==> src/rtl/display_feeder_if.sv <==
// display_feeder_if
// Bundles the processor-side push bus, the display-stage handshake and the
// queue status of display_feeder.
//   master : the side that writes values and sees SEG_* (bus decode + display)
//   slave  : display_feeder itself
// Signals:
//   wr_en, wr_data, flush, clr_ovf : push / maintenance requests
//   PulsoFin                       : end-of-window pulse from the display stage
//   SEG_we, SEG_wdata              : issue strobe and value to the display stage
//   busy, full, empty, count, overflow : queue and issue status
interface display_feeder_if #(
  parameter int DEPTH  = 8,
  parameter int DATA_W = 8
);
  localparam int CW = $clog2(DEPTH) + 1;

  logic              wr_en;
  logic [DATA_W-1:0] wr_data;
  logic              flush;
  logic              clr_ovf;
  logic              PulsoFin;
  logic              SEG_we;
  logic [31:0]       SEG_wdata;
  logic              busy;
  logic              full;
  logic              empty;
  logic [CW-1:0]     count;
  logic              overflow;

  modport master (
    output wr_en, wr_data, flush, clr_ovf, PulsoFin,
    input  SEG_we, SEG_wdata, busy, full, empty, count, overflow
  );

  modport slave (
    input  wr_en, wr_data, flush, clr_ovf, PulsoFin,
    output SEG_we, SEG_wdata, busy, full, empty, count, overflow
  );
endinterface

==> src/rtl/display_feeder.sv <==
// display_feeder
// Queues values written by the processor bus and hands them one at a time to
// the seven-segment display stage. A value is issued as a one-cycle SEG_we
// pulse; the next one is held back until the display stage returns PulsoFin.
// Ports:
//   clk   : system clock, rising edge
//   reset : asynchronous, active-low
//   bus   : display_feeder_if slave modport (push bus, display handshake, status)
//
// state | meaning
// ------+------------------------------------------------------------
// IDLE  | nothing outstanding; pops the head as soon as the queue holds one
// WAIT  | a value was issued; waiting for PulsoFin from the display stage
module display_feeder #(
  parameter int DEPTH  = 8,
  parameter int DATA_W = 8
) (
  input logic                clk,
  input logic                reset,
  display_feeder_if.slave    bus
);
  localparam int AW = $clog2(DEPTH);
  localparam int CW = AW + 1;

  typedef enum logic {IDLE = 1'b0, WAIT = 1'b1} state_t;

  state_t            state;
  logic [DATA_W-1:0] mem [DEPTH];
  logic [AW-1:0]     wr_ptr;
  logic [AW-1:0]     rd_ptr;
  logic [CW-1:0]     count;
  logic              overflow;
  logic              seg_we;
  logic [31:0]       seg_wdata;

  logic full_w;
  logic empty_w;
  logic pop;
  logic push;
  logic drop;

  assign full_w  = (count == CW'(DEPTH));
  assign empty_w = (count == '0);

  // Pop decision uses the registered count, so a push into an empty queue
  // can never be popped on the same edge. Flush cancels everything.
  assign pop  = (state == IDLE) && !empty_w && !bus.flush;
  // A full queue still accepts a push when the head leaves on the same edge.
  assign push = bus.wr_en && (!full_w || pop) && !bus.flush;
  assign drop = bus.wr_en && full_w && !pop && !bus.flush;

  always_ff @(posedge clk) begin
    if (push) begin
      mem[wr_ptr] <= bus.wr_data;
    end
  end

  always_ff @(posedge clk or negedge reset) begin
    if (!reset) begin
      wr_ptr    <= '0;
      rd_ptr    <= '0;
      count     <= '0;
      overflow  <= 1'b0;
      seg_we    <= 1'b0;
      seg_wdata <= '0;
      state     <= IDLE;
    end else begin
      if (bus.flush) begin
        wr_ptr <= '0;
        rd_ptr <= '0;
        count  <= '0;
      end else begin
        if (push) wr_ptr <= wr_ptr + 1'b1;
        if (pop)  rd_ptr <= rd_ptr + 1'b1;
        case ({push, pop})
          2'b10:   count <= count + 1'b1;
          2'b01:   count <= count - 1'b1;
          default: count <= count;
        endcase
      end

      // Setting wins over clearing when both land on the same edge.
      if (drop)             overflow <= 1'b1;
      else if (bus.clr_ovf) overflow <= 1'b0;

      case (state)
        IDLE: begin
          seg_we <= 1'b0;
          if (pop) begin
            seg_we    <= 1'b1;
            seg_wdata <= 32'(mem[rd_ptr]);
            state     <= WAIT;
          end
        end
        WAIT: begin
          seg_we <= 1'b0;
          if (bus.PulsoFin) state <= IDLE;
        end
        default: begin
          seg_we <= 1'b0;
          state  <= IDLE;
        end
      endcase
    end
  end

  assign bus.SEG_we    = seg_we;
  assign bus.SEG_wdata = seg_wdata;
  assign bus.busy      = (state == WAIT);
  assign bus.full      = full_w;
  assign bus.empty     = empty_w;
  assign bus.count     = count;
  assign bus.overflow  = overflow;
endmodule

==> src/flat_wrapper.sv <==
// flat-port wrapper written by rule: the top's interface ports become plain ports
module display_feeder_flat 
#(
  parameter int DEPTH  = 8,
  parameter int DATA_W = 8
)
  (clk, reset, bus_wr_en, bus_wr_data, bus_flush, bus_clr_ovf, bus_PulsoFin, bus_SEG_we, bus_SEG_wdata, bus_busy, bus_full, bus_empty, bus_count, bus_overflow);
  display_feeder_if #(.DEPTH(DEPTH), .DATA_W(DATA_W)) bus_i ();
  input logic clk;
  input logic reset;
  input wire logic [$bits(bus_i.wr_en)-1:0] bus_wr_en;
  input wire logic [$bits(bus_i.wr_data)-1:0] bus_wr_data;
  input wire logic [$bits(bus_i.flush)-1:0] bus_flush;
  input wire logic [$bits(bus_i.clr_ovf)-1:0] bus_clr_ovf;
  input wire logic [$bits(bus_i.PulsoFin)-1:0] bus_PulsoFin;
  output wire logic [$bits(bus_i.SEG_we)-1:0] bus_SEG_we;
  output wire logic [$bits(bus_i.SEG_wdata)-1:0] bus_SEG_wdata;
  output wire logic [$bits(bus_i.busy)-1:0] bus_busy;
  output wire logic [$bits(bus_i.full)-1:0] bus_full;
  output wire logic [$bits(bus_i.empty)-1:0] bus_empty;
  output wire logic [$bits(bus_i.count)-1:0] bus_count;
  output wire logic [$bits(bus_i.overflow)-1:0] bus_overflow;
  assign bus_i.wr_en = bus_wr_en;
  assign bus_i.wr_data = bus_wr_data;
  assign bus_i.flush = bus_flush;
  assign bus_i.clr_ovf = bus_clr_ovf;
  assign bus_i.PulsoFin = bus_PulsoFin;
  assign bus_SEG_we = bus_i.SEG_we;
  assign bus_SEG_wdata = bus_i.SEG_wdata;
  assign bus_busy = bus_i.busy;
  assign bus_full = bus_i.full;
  assign bus_empty = bus_i.empty;
  assign bus_count = bus_i.count;
  assign bus_overflow = bus_i.overflow;
  display_feeder #(.DEPTH(DEPTH), .DATA_W(DATA_W)) u_core (.clk(clk), .reset(reset), .bus(bus_i));
endmodule
==> config.mk <==
export PLATFORM = asap7
export DESIGN_NAME = display_feeder_flat
export DESIGN_NICKNAME = d
export VERILOG_FILES = /design/src/rtl/display_feeder_if.sv /design/src/rtl/display_feeder.sv /design/src/flat_wrapper.sv
export SDC_FILE = /design/constraint.sdc
export NUM_CORES = 1
export LEC_CHECK = 0
export BUFFER_PORTS_ARGS = -buffer_cell BUFx2_ASAP7_75t_R
export CAP_MARGIN = 40
export CORE_ASPECT_RATIO = 0.5
export CORE_MARGIN = 3
export CORE_UTILIZATION = 40
export CORNER = BC
export DETAILED_ROUTE_END_ITERATION = 6
export PLACE_DENSITY_LB_ADDON = 0.2
export SLEW_MARGIN = 20
export SYNTH_ARGS = -nofsm -noshare
export SYNTH_HDL_FRONTEND = slang
export SYNTH_SLANG_ARGS = --single-unit
==> constraint.sdc <==
# times in ps, capacitances in fF
create_clock -name clk -period 590 [get_ports clk]
set_input_delay 88.5 -clock clk [delete_from_list [all_inputs] [get_ports clk]]
set_output_delay 88.5 -clock clk [all_outputs]
set_load 5 [all_outputs]
==> results of run 1 <==
## synthesized netlist by cell type
master | number | area share
AO221x1 | 1 | 0.0023
TIEHIx1 | 1 | 0.00069
AO211x2 | 1 | 0.0037
FAx1 | 1 | 0.0032
AND3x4 | 1 | 0.0032
INVx5 | 1 | 0.0016
NAND2x1 | 73 | 0.10
AND2x2 | 6 | 0.0083
OR4x1 | 1 | 0.0016
AOI21x1 | 1 | 0.0018
OAI22x1 | 1 | 0.0023
OA21x2 | 40 | 0.065
DFFHQNx1 | 64 | 0.30
OR5x1 | 5 | 0.0092
AO21x1 | 39 | 0.054
BUFx3 | 3 | 0.0042
INVx1 | 55 | 0.038
AND5x2 | 3 | 0.014
XNOR2x2 | 2 | 0.0051
BUFx6f | 10 | 0.023
BUFx8 | 1 | 0.0028
INVx8 | 1 | 0.0023
NOR2x1 | 27 | 0.037
OA211x2 | 34 | 0.063
AND3x1 | 12 | 0.017
OR2x2 | 1 | 0.0014
TIELOx1 | 1 | 0.00069
NAND3x1 | 1 | 0.0025
INVx2 | 2 | 0.0018
AND4x2 | 1 | 0.0018
XOR2x2 | 1 | 0.0025
DFFASRHQNx1 | 21 | 0.13
OAI21x1 | 3 | 0.0055
OR3x4 | 1 | 0.0021
BUFx12f | 5 | 0.021
OR3x1 | 17 | 0.024
BUFx2 | 36 | 0.042
AO21x2 | 2 | 0.0032
OR4x2 | 3 | 0.0055
## cells by family (layout without fill, tap and decap cells)
| logic type | count (synthesis) | in the layout | share of synthesized area |
|---|---|---|---|
| compound gates | 122 | 122 | 0.201 |
| xor+xnor | 3 | 3 | 0.00763 |
| fa+ha+maj | 1 | 1 | 0.00324 |
| buf+inv | 114 | 106 | 0.136 |
| flops | 85 | 85 | 0.422 |
| other cells | 2 | 45 | 0.00139 |
| simple gates | 152 | 152 | 0.229 |
## cell usage in the layout (no fill, tap or decap), drive strengths merged
master,count
AND2,6
AND3,13
AND4,1
AND5,3
AO21,41
AO211,1
AO221,1
AOI21,1
BUF,44
DFFASRHQN,21
DFFHQN,64
FA,1
INV,62
NAND2,73
NAND3,1
NOR2,27
OA21,40
OA211,34
OAI21,3
OAI22,1
OR2,1
OR3,18
OR4,4
OR5,5
TIEHI,21
TIELO,24
XNOR2,2
XOR2,1
## state kept, by name (all words and copies together), names as in the netlist
name,cells
u_core.bus.SEG_wdata,8
u_core.bus.SEG_we,1
u_core.bus.busy,1
u_core.bus.count,4
u_core.bus.overflow,1
u_core.mem,64
u_core.rd_ptr,3
u_core.wr_ptr,3
## area by class of cell
cell class / count / area (um^2)
Tie cell: 45 / 1.97
Clock inverter: 3 / 0.219
Sequential cell: 85 / 26.6
Timing Repair Buffer: 32 / 2.51
Tap cell: 62 / 1.81
Fill cell: 774 / 82.9
Inverter: 59 / 2.77
Multi-Input combinational cell: 278 / 27.8
Clock buffer: 12 / 1.66
## worst reg2reg max path: cells and delay by family (launching register included)
family | cells | stage delay, ps
AOI/OAI and AO/OA | 1 | 14
and+or+nand+nor | 4 | 123
buffers and inverters | 2 | 68
DFF | 1 | 62
## routing by layer
metal  vias to the layer above  routed length (um)
M6                           0                   0
M1                        1564                   -
M7                           -                   0
M4                          33                 125
M3                         165                 551
M5                           0                  26
M2                        2173                 604
## worst paths after layout
path	endpoint	slack (ps)	cells past startpoint	from
worst min register to register	u_core.bus.overflow$_DFFE_PN0P_	39	1	u_core.bus.overflow$_DFFE_PN0P_
worst min-delay path	u_core.bus.overflow$_DFFE_PN0P_	39	1	u_core.bus.overflow$_DFFE_PN0P_
max in group asynchronous	u_core.bus.SEG_wdata[5]$_DFFE_PN0P_	523	1	reset
worst max-delay path	u_core.bus.SEG_wdata[7]$_DFFE_PN0P_	313	7	u_core.bus.count[0]$_DFFE_PN0P_
min in group asynchronous	u_core.bus.count[1]$_DFFE_PN0P_	47	1	reset
worst max register to register	u_core.bus.SEG_wdata[7]$_DFFE_PN0P_	313	7	u_core.bus.count[0]$_DFFE_PN0P_
## through the flow
step	area, um^2	power (mW)	cells	utilization
final	65.3	0.782	576	0.441
after global routing	65.3	0.810	576	0.441
after CTS	65.3	0.787	576	0.441
after detailed placement	63.4	0.641	561	0.428
after global placement	63.2	0.637	560	0.426
after floorplan	65.0	0.598	522	-
## power groups by stage
| stage | registers [mW] | logic, mW | clock network [mW] |
|---|---|---|---|
| after floorplan | 0.325 | 0.272 | 0 |
| after global placement | 0.344 | 0.294 | 0 |
| after detailed placement | 0.338 | 0.303 | 0 |
| after CTS | 0.330 | 0.304 | 0.152 |
| after global routing | 0.333 | 0.317 | 0.159 |
| final | 0.330 | 0.302 | 0.150 |
==> results.cfg, run 1 <==
[outcome]
status = complete, no violations

[worst_setup_path]
max_stage_delay_ps = 62
crit_path_top_delay_cell = DFFASRHQNx1
cp.arrival_ps = 313
crit_chain = AND3x4 > NAND2x1 > INVx2 > OR3x1 > INVx1 > AND3x1 > AO21x1
cp-end-kind = flop
critPathBufInv = 2
cp.required_ps = 626
crit_fanout = 12
crit_family = simple AND/OR/NAND/NOR gates
path_class = reg2reg
start_kind = flop

[power]
p_sw_mw = 0.275
leakage_nw = 37.4
power_frac_seq = 0.422
combPwrFrac = 0.386
vdd_drop_max_mv = 2.37
power.density_mw_per_mm2 = 12000
swShare = 0.352
intPower_mw = 0.506
clkPwrFrac = 0.192

[clocking]
post-cts-setup-buffers = 0
clk-insertion-delay-late_ps = 48
clkSinkCount = 85
clk_path_buf_depth = 2
ctsResizeCount = 0
cts_root_buf = BUFx4
cts_tree = built
clkTransAtPathRegs_ps = 19
numCtsBuffers = 9
cts_hold_buf = 0
cts_max_level = 3

[global_routing]
overflow = 0
grt_use_m4 = 0.0226
grt_max_degree = 33
m2_usage = 0.107
grt_pass1_wl_mm = 1.95
gr-usage-m3 = 0.0749
busiest_layer = M2
grtUsageTotal = 0.0437
grt_pass1_vias = 3365

[timing]
setup_viol = 0
fmax_mhz = 3610
slew_headroom = 0.595
timing_hold_violations_final = 0
worst_pin_slew_ps = 130
drv_slew = 0
rsz0062_at_grt = no
layout_setup_ws_ps = 313
tns_ps = 0
timing.hold.ws_ps = 39.0
clock_skew_ps = 3.67
fin_crit_ps = 277
period_share = 0.470

[floorplanning]
die_w_um = 23.8
rows = 31
initial_core_util = 0.425
die_h_um = 14.9
core_um2 = 148
io_pins = 55
fp.dieArea_um2 = 353

[placement]
portBuffers = 30
place.gp.congestion = 0.523
place_ws_ps = 303
hpwl_um = 899

[routing]
antenna_left = 0
wire_per_inst_um = 2.27
vias = 3935
drt-pass1-iter-count = 2
vias_per_cell = 6.83
drt_iter0_drc = 96
routed_wl_mm = 1.31
drc = 0

[synthesis]
syn_inst = 479
ys_warn_count = 1
synth_seq_cells = 85
seq_area_frac_synth = 0.422
ys_types = 39
syn_area_um2 = 63.1
synth.avg_cell_area_um2 = 0.132

[flow_run]
drv_cap = 0

[min_path]
hold_class = reg2reg

[final_layout]
areaGrowthSynthToFinish_pct = 3.56
antenna-diode-count = 0
final_nets = 525
drive_gt1_frac = 0.286
Power figures use the tool's default switching activity.
==> inputs of run 2 (changes only) <==
==> constraint.sdc (replaced) <==
# times in ps, capacitances in fF
create_clock -name clk -period 270 [get_ports clk]
set_input_delay 40.5 -clock clk [delete_from_list [all_inputs] [get_ports clk]]
set_output_delay 40.5 -clock clk [all_outputs]
set_load 5 [all_outputs]
==> run 2 against run 1 <==
  * Sequential share of layout area is 0.86 points lower
  * Combinational power is 120% higher
  * Register-to-register slack worse by 290 ps
  * Flip-flop and latch count stayed put
  * Total power is 130% higher
  * Hold slack worse by 34 ps
  * Critical path depth is 2 higher
  * Via count is 1.6% higher
  * Largest cell class unchanged
==> results.cfg, run 2 (synthesized netlist as in run 1, its figures left out) <==
[power]
power.density_mw_per_mm2 = 26500
total_power_mw = 1.77
leakage_nw = 39.1
vdd_drop_max_mv = 4.94

[final_layout]
largest_reg_flops = 64
drive_gt1_frac = 0.304
areaGrowthSynthToFinish_pct = 5.78
largest_register = u_core.mem
antenna-diode-count = 0
most-common-layout-cells = NAND2x1, DFFHQNx1, INVx1, OA21x2, AO21x1
mostFrequentLayoutCell = NAND2x1
final_nets = 537

[floorplanning]
rows = 31
fp.dieArea_um2 = 353
die_w_um = 23.8
die_h_um = 14.9
initial_core_util = 0.425
io_pins = 55
core_um2 = 148

[clocking]
cts_max_level = 3
clk-insertion-delay-late_ps = 49
clk_path_buf_depth = 2
clkTransAtPathRegs_ps = 20
cts_root_buf = BUFx4
cts_tree = built
clkSinkCount = 85
post-cts-setup-buffers = 0
numCtsBuffers = 9

[placement]
portBuffers = 30
hpwl_um = 859
place.gp.congestion = 0.540

[global_routing]
grt_pass1_wl_mm = 1.89
grt_max_degree = 65
grtUsageTotal = 0.0428
overflow = 0
grt_pass1_vias = 3334

[min_path]
worstHoldStart = bus_clr_ovf
hold_class = in2reg
hold-path-cell-count = 3
hold_path_end = u_core.bus.overflow$_DFFE_PN0P_

[timing]
tns_ps = 0
fmax_mhz = 4050
rsz0062_at_grt = no
drv_slew = 0
setup_viol = 0
timing_hold_violations_final = 0
period_share = 0.913
slew_headroom = 0.661
worst_pin_slew_ps = 108
clock_skew_ps = 3.53
fin_crit_ps = 247

[outcome]
status = complete, no violations

[worst_setup_path]
start_kind = flop
r2r_cells = 9
rrSetupSlack_ps = 23
cp.required_ps = 307
cp-end-kind = flop
crit_fanout = 5
cp.arrival_ps = 283
reg2reg_to = u_core.bus.count[2]$_DFFE_PN0P_
path_class = reg2reg
r2r_start = u_core.bus.count[2]$_DFFE_PN0P_

[flow_run]
drv_cap = 0

[routing]
drt_iter0_drc = 68
routed_wl_mm = 1.26
vias_per_cell = 6.79
wire_per_inst_um = 2.14
drc = 0
antenna_left = 0
drt-pass1-iter-count = 2
vias = 3998
-- run 2: cell types whose count changed in the layout (fill, tap and decap cells not counted) --
cell    change
BUFx2       +2
BUFx3       +9
BUFx4f      +1
BUFx6f      +1
BUFx12      -1
BUFx24      +1
-- run 2: where the power goes --
part           leakage [nW]  internal, mW  switching [mW]
clock                  2.06         0.217           0.171
combinational          25.8         0.322           0.357
sequential             11.3         0.621          0.0766
-- run 2: timing repair --
action	in CTS	in global routing
resized for setup	0	0
hold endpoints to repair	20	0
hold buffers	3	0
-- run 2: final cells by class --
cell class	instances	area [um^2]
Fill cell	763	81.5
Multi-Input combinational cell	278	27.8
Sequential cell	85	26.6
Timing Repair Buffer	44	3.43
Inverter	59	2.77
Clock buffer	13	2.14
Tie cell	45	1.97
Tap cell	62	1.81
Clock inverter	3	0.219
-- run 2: metrics by stage --
step	setup slack, ps	instances	instance area, um^2	hold slack [ps]	utilization
final	23.4	589	66.7	5.28	0.450
after global routing	18.4	589	66.7	3.40	0.450
after CTS	23.5	589	66.7	3.77	0.450
after detailed placement	25.2	570	64.1	38.8	0.433
after global placement	29.0	570	64.1	38.6	0.433
after floorplan	21.5	522	65.0	23.6	-
-- run 2: how the worst max path moves through the flow --
stage | from | slack, ps | endpoint | depth (start not counted)
after floorplan | u_core.bus.count[0]$_DFFE_PN0P_ | 21 | u_core.bus.count[2]$_DFFE_PN0P_ | 9
final | u_core.bus.count[2]$_DFFE_PN0P_ | 23 | u_core.bus.count[2]$_DFFE_PN0P_ | 9
after global placement | u_core.bus.count[2]$_DFFE_PN0P_ | 29 | u_core.bus.count[2]$_DFFE_PN0P_ | 9
after global routing | u_core.bus.count[2]$_DFFE_PN0P_ | 18 | u_core.bus.count[2]$_DFFE_PN0P_ | 9
after CTS | u_core.bus.count[2]$_DFFE_PN0P_ | 23 | u_core.bus.count[2]$_DFFE_PN0P_ | 9
after detailed placement | u_core.bus.count[2]$_DFFE_PN0P_ | 25 | u_core.bus.count[2]$_DFFE_PN0P_ | 9
-- run 2: worst max-delay path: stages, from the launching register on --
cell and delay, ps:
DFFASRHQNx1 57, AND3x4 32, NAND2x1 12, INVx2 10
OR4x1 31, INVx1 11, FAx1 15, XOR2x2 29
AND4x2 25, AO21x1 12
-- run 2: layer usage --
| layer | wire length (um) | GRT usage |
|---|---|---|
| M2 | 564 | 0.105 |
| M3 | 529 | 0.0703 |
| M4 | 138 | 0.0240 |
| M5 | 29 | 0.0110 |
| M6 | 0 | 0 |
| M7 | 0 | 0 |
==> inputs of run 3 (changes only) <==
--- a/config.mk
+++ b/config.mk
@@ -12,7 +12,7 @@
 export CORE_UTILIZATION = 40
 export CORNER = BC
 export DETAILED_ROUTE_END_ITERATION = 6
-export PLACE_DENSITY_LB_ADDON = 0.2
+export PLACE_DENSITY = 0.7
 export SLEW_MARGIN = 20
 export SYNTH_ARGS = -nofsm -noshare
 export SYNTH_HDL_FRONTEND = slang
==> run 3 against run 2 <==
  * Worst setup slack lost 1.6 ps
  * Hold slack gained 1.7 ps
  * First-iteration DRC count grew 46%
  * Wire length shrank 1.3%
  * Sequential share of layout area grew 0.21 points
  * Non-clock buffer count grew 3
  * Largest power group unchanged
==> results.cfg, run 3 (synthesized netlist as in run 1, its figures left out) <==
[timing]
fmax_mhz = 4030
setup_viol = 0
timing_hold_violations_final = 0
rsz0062_at_grt = no
fin_crit_ps = 248
clock_skew_ps = 3.08
drv_slew = 0
tns_ps = 0
worst_pin_slew_ps = 108
slew_headroom = 0.663
period_share = 0.919

[final_layout]
final_core_util = 0.448
drive_gt1_frac = 0.308
largest_register = u_core.mem
antenna-diode-count = 0
largest_reg_flops = 64
most-common-layout-cells = NAND2x1, DFFHQNx1, INVx1, OA21x2, AO21x1
mostFrequentLayoutCell = NAND2x1
areaGrowthSynthToFinish_pct = 5.22
n_fill_cell = 739
final_nets = 540

[floorplanning]
initial_core_util = 0.425
rows = 31
io_pins = 55
fp.dieArea_um2 = 353
die_h_um = 14.9
core_um2 = 148
die_w_um = 23.8

[routing]
vias_per_cell = 6.83
vias = 4046
wire_per_inst_um = 2.10
drt_iter0_drc = 99
routed_wl_mm = 1.25
drc = 0
drt-pass1-iter-count = 4
antenna_left = 0

[clocking]
clk_path_buf_depth = 2
cts_root_buf = BUFx4
cts_max_level = 3
numCtsBuffers = 9
cts_tree = built
clkTransAtPathRegs_ps = 18
clkSinkCount = 85
clk-insertion-delay-late_ps = 48

[global_routing]
grt_pass1_vias = 3498
m2_usage = 0.103
grtUsageTotal = 0.0425
gr-usage-m3 = 0.0745
grt_max_degree = 22
grt_pass1_wl_mm = 1.92
busiest_layer = M2
overflow = 0
grt_use_m4 = 0.0205

[power]
vdd_drop_max_mv = 6.29
power.density_mw_per_mm2 = 25400
leakage_nw = 38.8

[worst_setup_path]
start_kind = flop
path_class = reg2reg
cp.required_ps = 306
cp.arrival_ps = 284
crit_fanout = 5
cp-end-kind = flop

[flow_run]
drv_cap = 0

[placement]
place.gp.congestion = 0.550
portBuffers = 30
hpwl_um = 864

[outcome]
status = complete, no violations

[min_path]
hold_class = in2reg
run 3: changes by cell type in the layout (fill, tap and decap cells not counted):
cell / before / now
BUFx2: 33 / 35
BUFx24: 2 / 0
BUFx3: 10 / 11
BUFx6f: 1 / 3
run 3: layer usage:
layer / vias to the layer above / wire [um]
M7: - / 0
M6: 0 / 0
M5: 0 / 25
M4: 36 / 138
M3: 214 / 540
M2: 2201 / 542
M1: 1595 / -
run 3: critical path: stages, from the launching register on:
cell and delay (ps):
DFFASRHQNx1 57, AND3x4 32, NAND2x1 12, INVx2 10, OR4x1 32, INVx1 12, FAx1 16, XOR2x2 29
AND4x2 25, AO21x1 12
run 3: timing repair:
item                      in CTS  in global routing
hold buffers                   2                  1
setup buffers                  0                  0
hold endpoints to repair       2                  5
gates resized for setup        0                  0
run 3: through the flow:
step	cells	total power [mW]	cell area [um^2]	hold WS, ps	setup WS [ps]
floorplan	522	1.31	65.0	23.6	21.5
global placement	573	1.41	64.5	38.4	29.7
detailed placement	573	1.41	64.5	38.6	25.8
CTS	591	1.69	66.3	0.169	23.9
global route	592	1.74	66.4	4.92	17.2
finish	592	1.68	66.4	6.95	21.8
run 3: layout make-up:
type | count | area, um^2 | share of cell area
multi-input combinational | 278 | 27.8 | 0.418
sequential | 85 | 26.6 | 0.401
timing repair buffer | 47 | 3.81 | 0.0573
inverter | 59 | 2.77 | 0.0417
tie | 45 | 1.97 | 0.0297
tap | 62 | 1.81 | 0.0272
clock buffer | 13 | 1.41 | 0.0213
clock inverter | 3 | 0.219 | 0.00330
run 3: path summary, 6_finish.rpt:
kind | from | depth (start not counted) | slack [ps] | endpoint
max in group asynchronous | reset | 2 | 243 | u_core.bus.SEG_wdata[2]$_DFFE_PN0P_
setup reg to reg | u_core.bus.count[2]$_DFFE_PN0P_ | 9 | 22 | u_core.bus.count[2]$_DFFE_PN0P_
setup / recovery | u_core.bus.count[2]$_DFFE_PN0P_ | 9 | 22 | u_core.bus.count[2]$_DFFE_PN0P_
min in group asynchronous | reset | 2 | 11 | u_core.bus.count[0]$_DFFE_PN0P_
hold / removal | bus_clr_ovf | 3 | 7 | u_core.bus.overflow$_DFFE_PN0P_
hold reg to reg | u_core.bus.overflow$_DFFE_PN0P_ | 1 | 39 | u_core.bus.overflow$_DFFE_PN0P_
run 3: report_power, final:
group | switching, mW | leakage (nW) | internal, mW
logic | 0.350 | 26.3 | 0.333
clock network | 0.161 | 1.23 | 0.129
registers | 0.0882 | 11.3 | 0.621
total | 0.600 | 38.8 | 1.08
